==> config.mk <==
export PLATFORM = ihp-sg13g2
export DESIGN_NAME = riscv_imem_responder
export DESIGN_NICKNAME = d
export VERILOG_FILES = /design/src/rtl/riscv_imem_responder.sv
export SDC_FILE = /design/constraint.sdc
export NUM_CORES = 2
export LEC_CHECK = 0
export BUFFER_PORTS_ARGS = -buffer_cell sg13g2_buf_1
export CAP_MARGIN = 5
export CORE_ASPECT_RATIO = 0.9
export CORE_UTILIZATION = 50
export CTS_BUF_LIST = sg13g2_buf_2
export DETAILED_ROUTE_END_ITERATION = 6
export GPL_TIMING_DRIVEN = 0
export MAX_ROUTING_LAYER = Metal4
export PLACE_DENSITY = 0.76
export SLEW_MARGIN = 20
export SYNTH_ARGS = -nofsm -noshare
export SYNTH_HDL_FRONTEND = slang
export SYNTH_SLANG_ARGS = --single-unit
export TNS_END_PERCENT = 20
==> constraint.sdc <==
create_clock -name clk -period 1.38 [get_ports clk]
set_clock_uncertainty 0.1 [all_clocks]
set_input_delay 0.069 -clock clk [delete_from_list [all_inputs] [get_ports clk]]
set_output_delay 0.069 -clock clk [all_outputs]
set_load 0.1 [all_outputs]
==> src/rtl/riscv_imem_responder.sv <==
// Instruction-memory responder for riscv_processor: loader-filled word store,
// one fetch in flight, fixed response latency, response held until acknowledged.
module riscv_imem_responder #(
  parameter  int DEPTH   = 64,
  parameter  int LATENCY = 1,
  localparam int AW      = $clog2(DEPTH)
) (
  input  logic          clk,
  input  logic          rst_n,
  input  logic          i_load_en,
  input  logic [AW-1:0] i_load_addr,
  input  logic [31:0]   i_load_data,
  input  logic          i_fetch_req,
  input  logic [31:0]   i_fetch_pc,
  output logic          o_fetch_ready,
  output logic          o_instr_valid,
  output logic [31:0]   o_instr_out,
  output logic          o_instr_err,
  input  logic          i_instr_ack
);

  localparam logic [31:0] NOP      = 32'h0000_0013;
  localparam logic [3:0]  CNT_INIT = 4'(LATENCY - 1);

  typedef enum logic [1:0] {S_IDLE, S_WAIT, S_RESP} state_t;

  state_t           r_state;
  logic [3:0]       r_cnt;
  logic [31:0]      r_pend_data;
  logic             r_pend_err;
  logic [31:0]      r_mem [DEPTH];
  logic [DEPTH-1:0] r_loaded;

  logic [AW-1:0]    w_idx;
  logic             w_err;
  logic             w_accept;
  logic [31:0]      w_rdata;

  assign w_idx    = i_fetch_pc[AW+1:2];
  assign w_err    = (i_fetch_pc[1:0] != 2'b00) || (i_fetch_pc[31:AW+2] != '0);
  assign w_accept = (r_state == S_IDLE) && i_fetch_req;

  // Write-first: a load landing on the fetched word this cycle wins over the array.
  always_comb begin
    w_rdata = NOP;
    if (!w_err) begin
      if (i_load_en && (i_load_addr == w_idx))
        w_rdata = i_load_data;
      else if (r_loaded[w_idx])
        w_rdata = r_mem[w_idx];
    end
  end

  always_ff @(posedge clk) begin
    if (i_load_en)
      r_mem[i_load_addr] <= i_load_data;
  end

  always_ff @(posedge clk or negedge rst_n) begin
    if (!rst_n)
      r_loaded <= '0;
    else if (i_load_en)
      r_loaded[i_load_addr] <= 1'b1;
  end

  always_ff @(posedge clk or negedge rst_n) begin
    if (!rst_n) begin
      r_state       <= S_IDLE;
      r_cnt         <= '0;
      r_pend_data   <= NOP;
      r_pend_err    <= 1'b0;
      o_fetch_ready <= 1'b1;
      o_instr_valid <= 1'b0;
      o_instr_out   <= NOP;
      o_instr_err   <= 1'b0;
    end else begin
      case (r_state)
        S_IDLE: begin
          if (w_accept) begin
            o_fetch_ready <= 1'b0;
            r_pend_data   <= w_rdata;
            r_pend_err    <= w_err;
            if (LATENCY == 1) begin
              r_state       <= S_RESP;
              o_instr_valid <= 1'b1;
              o_instr_out   <= w_rdata;
              o_instr_err   <= w_err;
            end else begin
              r_state <= S_WAIT;
              r_cnt   <= CNT_INIT;
            end
          end
        end
        S_WAIT: begin
          if (r_cnt == 4'd1) begin
            r_state       <= S_RESP;
            o_instr_valid <= 1'b1;
            o_instr_out   <= r_pend_data;
            o_instr_err   <= r_pend_err;
          end
          r_cnt <= r_cnt - 4'd1;
        end
        S_RESP: begin
          if (i_instr_ack) begin
            r_state       <= S_IDLE;
            o_instr_valid <= 1'b0;
            o_fetch_ready <= 1'b1;
          end
        end
        default: begin
          r_state       <= S_IDLE;
          o_fetch_ready <= 1'b1;
          o_instr_valid <= 1'b0;
        end
      endcase
    end
  end

endmodule
==> flow_metrics.env <==
export IMPL_p_sw_frac=0.203
export IMPL_seq_power_share=0.690
export IMPL_yosysSeqAreaShare=0.572
export IMPL_post_route_cells_drive_above_1_share=0.137
export IMPL_dp_slack_ps=-3960
export IMPL_placed_area_sq_mm=0.204
export IMPL_synthCells=6669
export IMPL_power_mw=141
export IMPL_routed_wl_metal4_um=78100
export IMPL_hp_class="input port to register"
export IMPL_cts_tree="built"
export IMPL_dr_pass1_iters=7
export IMPL_placed_cells=9422
export IMPL_yosysMostFrequentCell="mux2_1"
export IMPL_synthTopCellsByArea="dfrbpq_1 57%, mux2_1 22%, mux4_1 9.9%, buf_4 1.9%, buf_8 1.6%"
export IMPL_grt_pass1_vias=72800
export IMPL_topRoutingLayerUsed="Metal4"
export IMPL_synthTopCellsByCount="2193 x mux2_1, 2147 x dfrbpq_1, 478 x mux4_1"
export IMPL_rsz0062_at_grt="true"
export IMPL_grt_start_max_net_pins=17
export IMPL_synth_area_sq_mm=0.184
export IMPL_clockBufferDepth=4
export IMPL_htreeDepth=7
export IMPL_clk_pin_slew_worst_paths_ps=50
export IMPL_syn_to_final_growth_pct=18.2
export IMPL_maxSlewViolCount=0
export IMPL_p_leak_nw=10700
export IMPL_clockPowerShare=0.192
export IMPL_p_sw_mw=28.7
export IMPL_synth_cell_types=38
export IMPL_drv_fanout=5
export IMPL_tns_ps=-495470
export IMPL_p_int_mw=113
export IMPL_layout_setup_ws_ps=-946
export IMPL_root_buffer="buf_2"
export IMPL_fin_area_sq_mm=0.217
export IMPL_fmax_ghz=0.430
export IMPL_gp_congestion=0.728
export IMPL_antenna_found_initial=17
export IMPL_tapCellCount=0
export IMPL_ant_nets=0
export IMPL_grt_pass1_wl_um=844000
export IMPL_port_buffers=64
export IMPL_wl_metal2_um=263000
export IMPL_ys_ff_latch=2147
export IMPL_finalCritPeriodShare=1.69
export IMPL_final_cells=10600
export IMPL_arrival_ps=3100
export IMPL_worstMarginPinSlew_ps=1040
export IMPL_worstPathMaxFanout=8
export IMPL_fin_util=0.596
export IMPL_cts_sinks=2147
export IMPL_overflow=0
export IMPL_powerDensity_mw_per_mm2=650
export IMPL_fin_nets=10400
export IMPL_ys_flop_type="dfrbpq_1"
export IMPL_finalWirelength_um=664000
export IMPL_dieArea_sq_mm=0.411
export IMPL_max_cap_violations=0
export IMPL_critPathRequiredTime_ps=2150
export IMPL_drc=0
export IMPL_violations="negative hold slack, max-fanout violations, negative setup slack"
export IMPL_die_h_um=610
export IMPL_start_util=0.504
export IMPL_hold_ws_ps=-836
export IMPL_grt_usage=0.272
export IMPL_routed_via_density=7.39
export IMPL_rows=151
export IMPL_end_kind="register"
export IMPL_finalSetupViolations=1831
export IMPL_core_area_sq_mm=0.365
export IMPL_hold_viol_final=35
export IMPL_yosysTopAreaCell="dfrbpq_1"
export IMPL_die_w_um=674
export IMPL_drtIter0Drc=11400
export IMPL_cts_buffers=633
export IMPL_comb_power_share=0.119
export IMPL_wl_per_cell_um=62.7
export IMPL_yosys_warnings=1
export IMPL_vias=78300
export IMPL_clk_latency_ps=1040
export IMPL_relSlewSlack=0.585
export IMPL_ios=110
export IMPL_synth_avg_cell_area_sq_um=27.6
export IMPL_hpwl_um=504000
export IMPL_post_route_min_period_ps=2330
export IMPL_ir_worst_vdd_v=0.0162
export IMPL_critPathLaunchType="input port"
export IMPL_yosysTopAreaCellShare=0.572
export IMPL_dr_wl_metal3_um=323000
export IMPL_outcome="finished with violations"
export IMPL_path_class="input port to register"
placed cells by master (no fill, tap or decap), types with 6 or more instances in the layout:
master         count
nor2_1           119
dfrbpq_2          34
mux4_1           478
buf_4            287
mux2_1          2193
tiehi           2048
nand2b_1         169
nand4_1           17
o21ai_1          202
buf_2            878
nand3_1           65
dlygate4sd3_1    246
buf_16            49
nor2b_1           15
a221oi_1          69
inv_1            243
antennanp         16
or2_1             62
nand2_1          125
and2_1            18
buf_8            162
dfrbpq_1        2113
nor4_1             9
inv_2             15
a21oi_1           46
a21o_1            23
buf_1            774
a22oi_1           69
nor3_1             8
nor4_2             6
sequential cells by signal, indices dropped and copies added (netlist names):
| register | cells |
|---|---|
| r_state | 1 |
| o_instr_err | 1 |
| r_loaded | 64 |
| o_instr_out | 32 |
| r_mem | 2048 |
| o_fetch_ready | 1 |
cell families (layout without fill, tap and decap cells):
| group | count (synthesis) | count (layout) | share of synthesized area |
|---|---|---|---|
| DFF | 2147 | 2147 | 0.572 |
| and+or+nand+nor | 635 | 635 | 0.0299 |
| muxes | 2671 | 2671 | 0.315 |
| AOI/OAI and AO/OA | 412 | 412 | 0.0235 |
| other | 1 | 2064 | 0.0000395 |
| xor gates and xnor gates | 6 | 6 | 0.000474 |
| buffers and inverters | 797 | 2657 | 0.0587 |
cell type report:
cell class	count	area, sq um
antenna	16	87.1
buffer	764	10600
clock buffer	657	5960
clock inverter	228	1260
fill	17200	147000
inverter	32	205
multi-input combinational	3724	68000
sequential	2147	105000
tie	2048	14900
timing repair buffer	976	11200
routing by layer:
metal	vias to the layer above	global-route usage
Metal4	0	0.0242
Metal2	39600	0.423
Metal3	6725	0.351
Metal5	-	-
Metal1	32000	-
critical path, stage by stage:
cell	delay (ps)
buf_8	60
buf_2	200
buf_8	170
buf_8	110
buf_2	310
buf_4	300
buf_2	320
buf_8	190
buf_2	360
o21ai_1	380
a221oi_1	260
a21o_1	140
a21oi_1	80
o21ai_1	120
repair_timing:
item | 4_1_cts | 5_1_grt
endpoints found under the hold margin | 1959 | 208
resized for setup | 401 | 35
setup buffers | 15 | 6
setup endpoints to repair | 68 | 244
pin swaps | 29 | 7
hold buffers | 148 | 105
cloned | 0 | 0
power by group through the flow:
stage          Clock [mW]  Sequential, mW  Combinational, mW
2_1_floorplan           0            97.5               10.3
3_3_place_gp            0            98.3               14.1
3_5_place_dp            0            98.7               15.4
4_1_cts              25.4            97.3               15.8
5_1_grt              28.4            97.7               17.1
6_report             27.1            97.5               16.8
final timing paths:
kind / slack, ps / end / cells after the start / from
min in group asynchronous: 290 / o_instr_out[22] / 4 / rst_n
max: -950 / o_instr_out[29] / 14 / i_fetch_pc[3]
max in group asynchronous: -190 / r_loaded[58] / 8 / rst_n
min: -840 / r_state[1] / 3 / i_fetch_req
min reg2reg: 190 / r_loaded[11] / 1 / r_loaded[11]
max reg2reg: -640 / o_instr_out[24] / 11 / r_loaded[46]
Power figures use the tool's default switching activity.
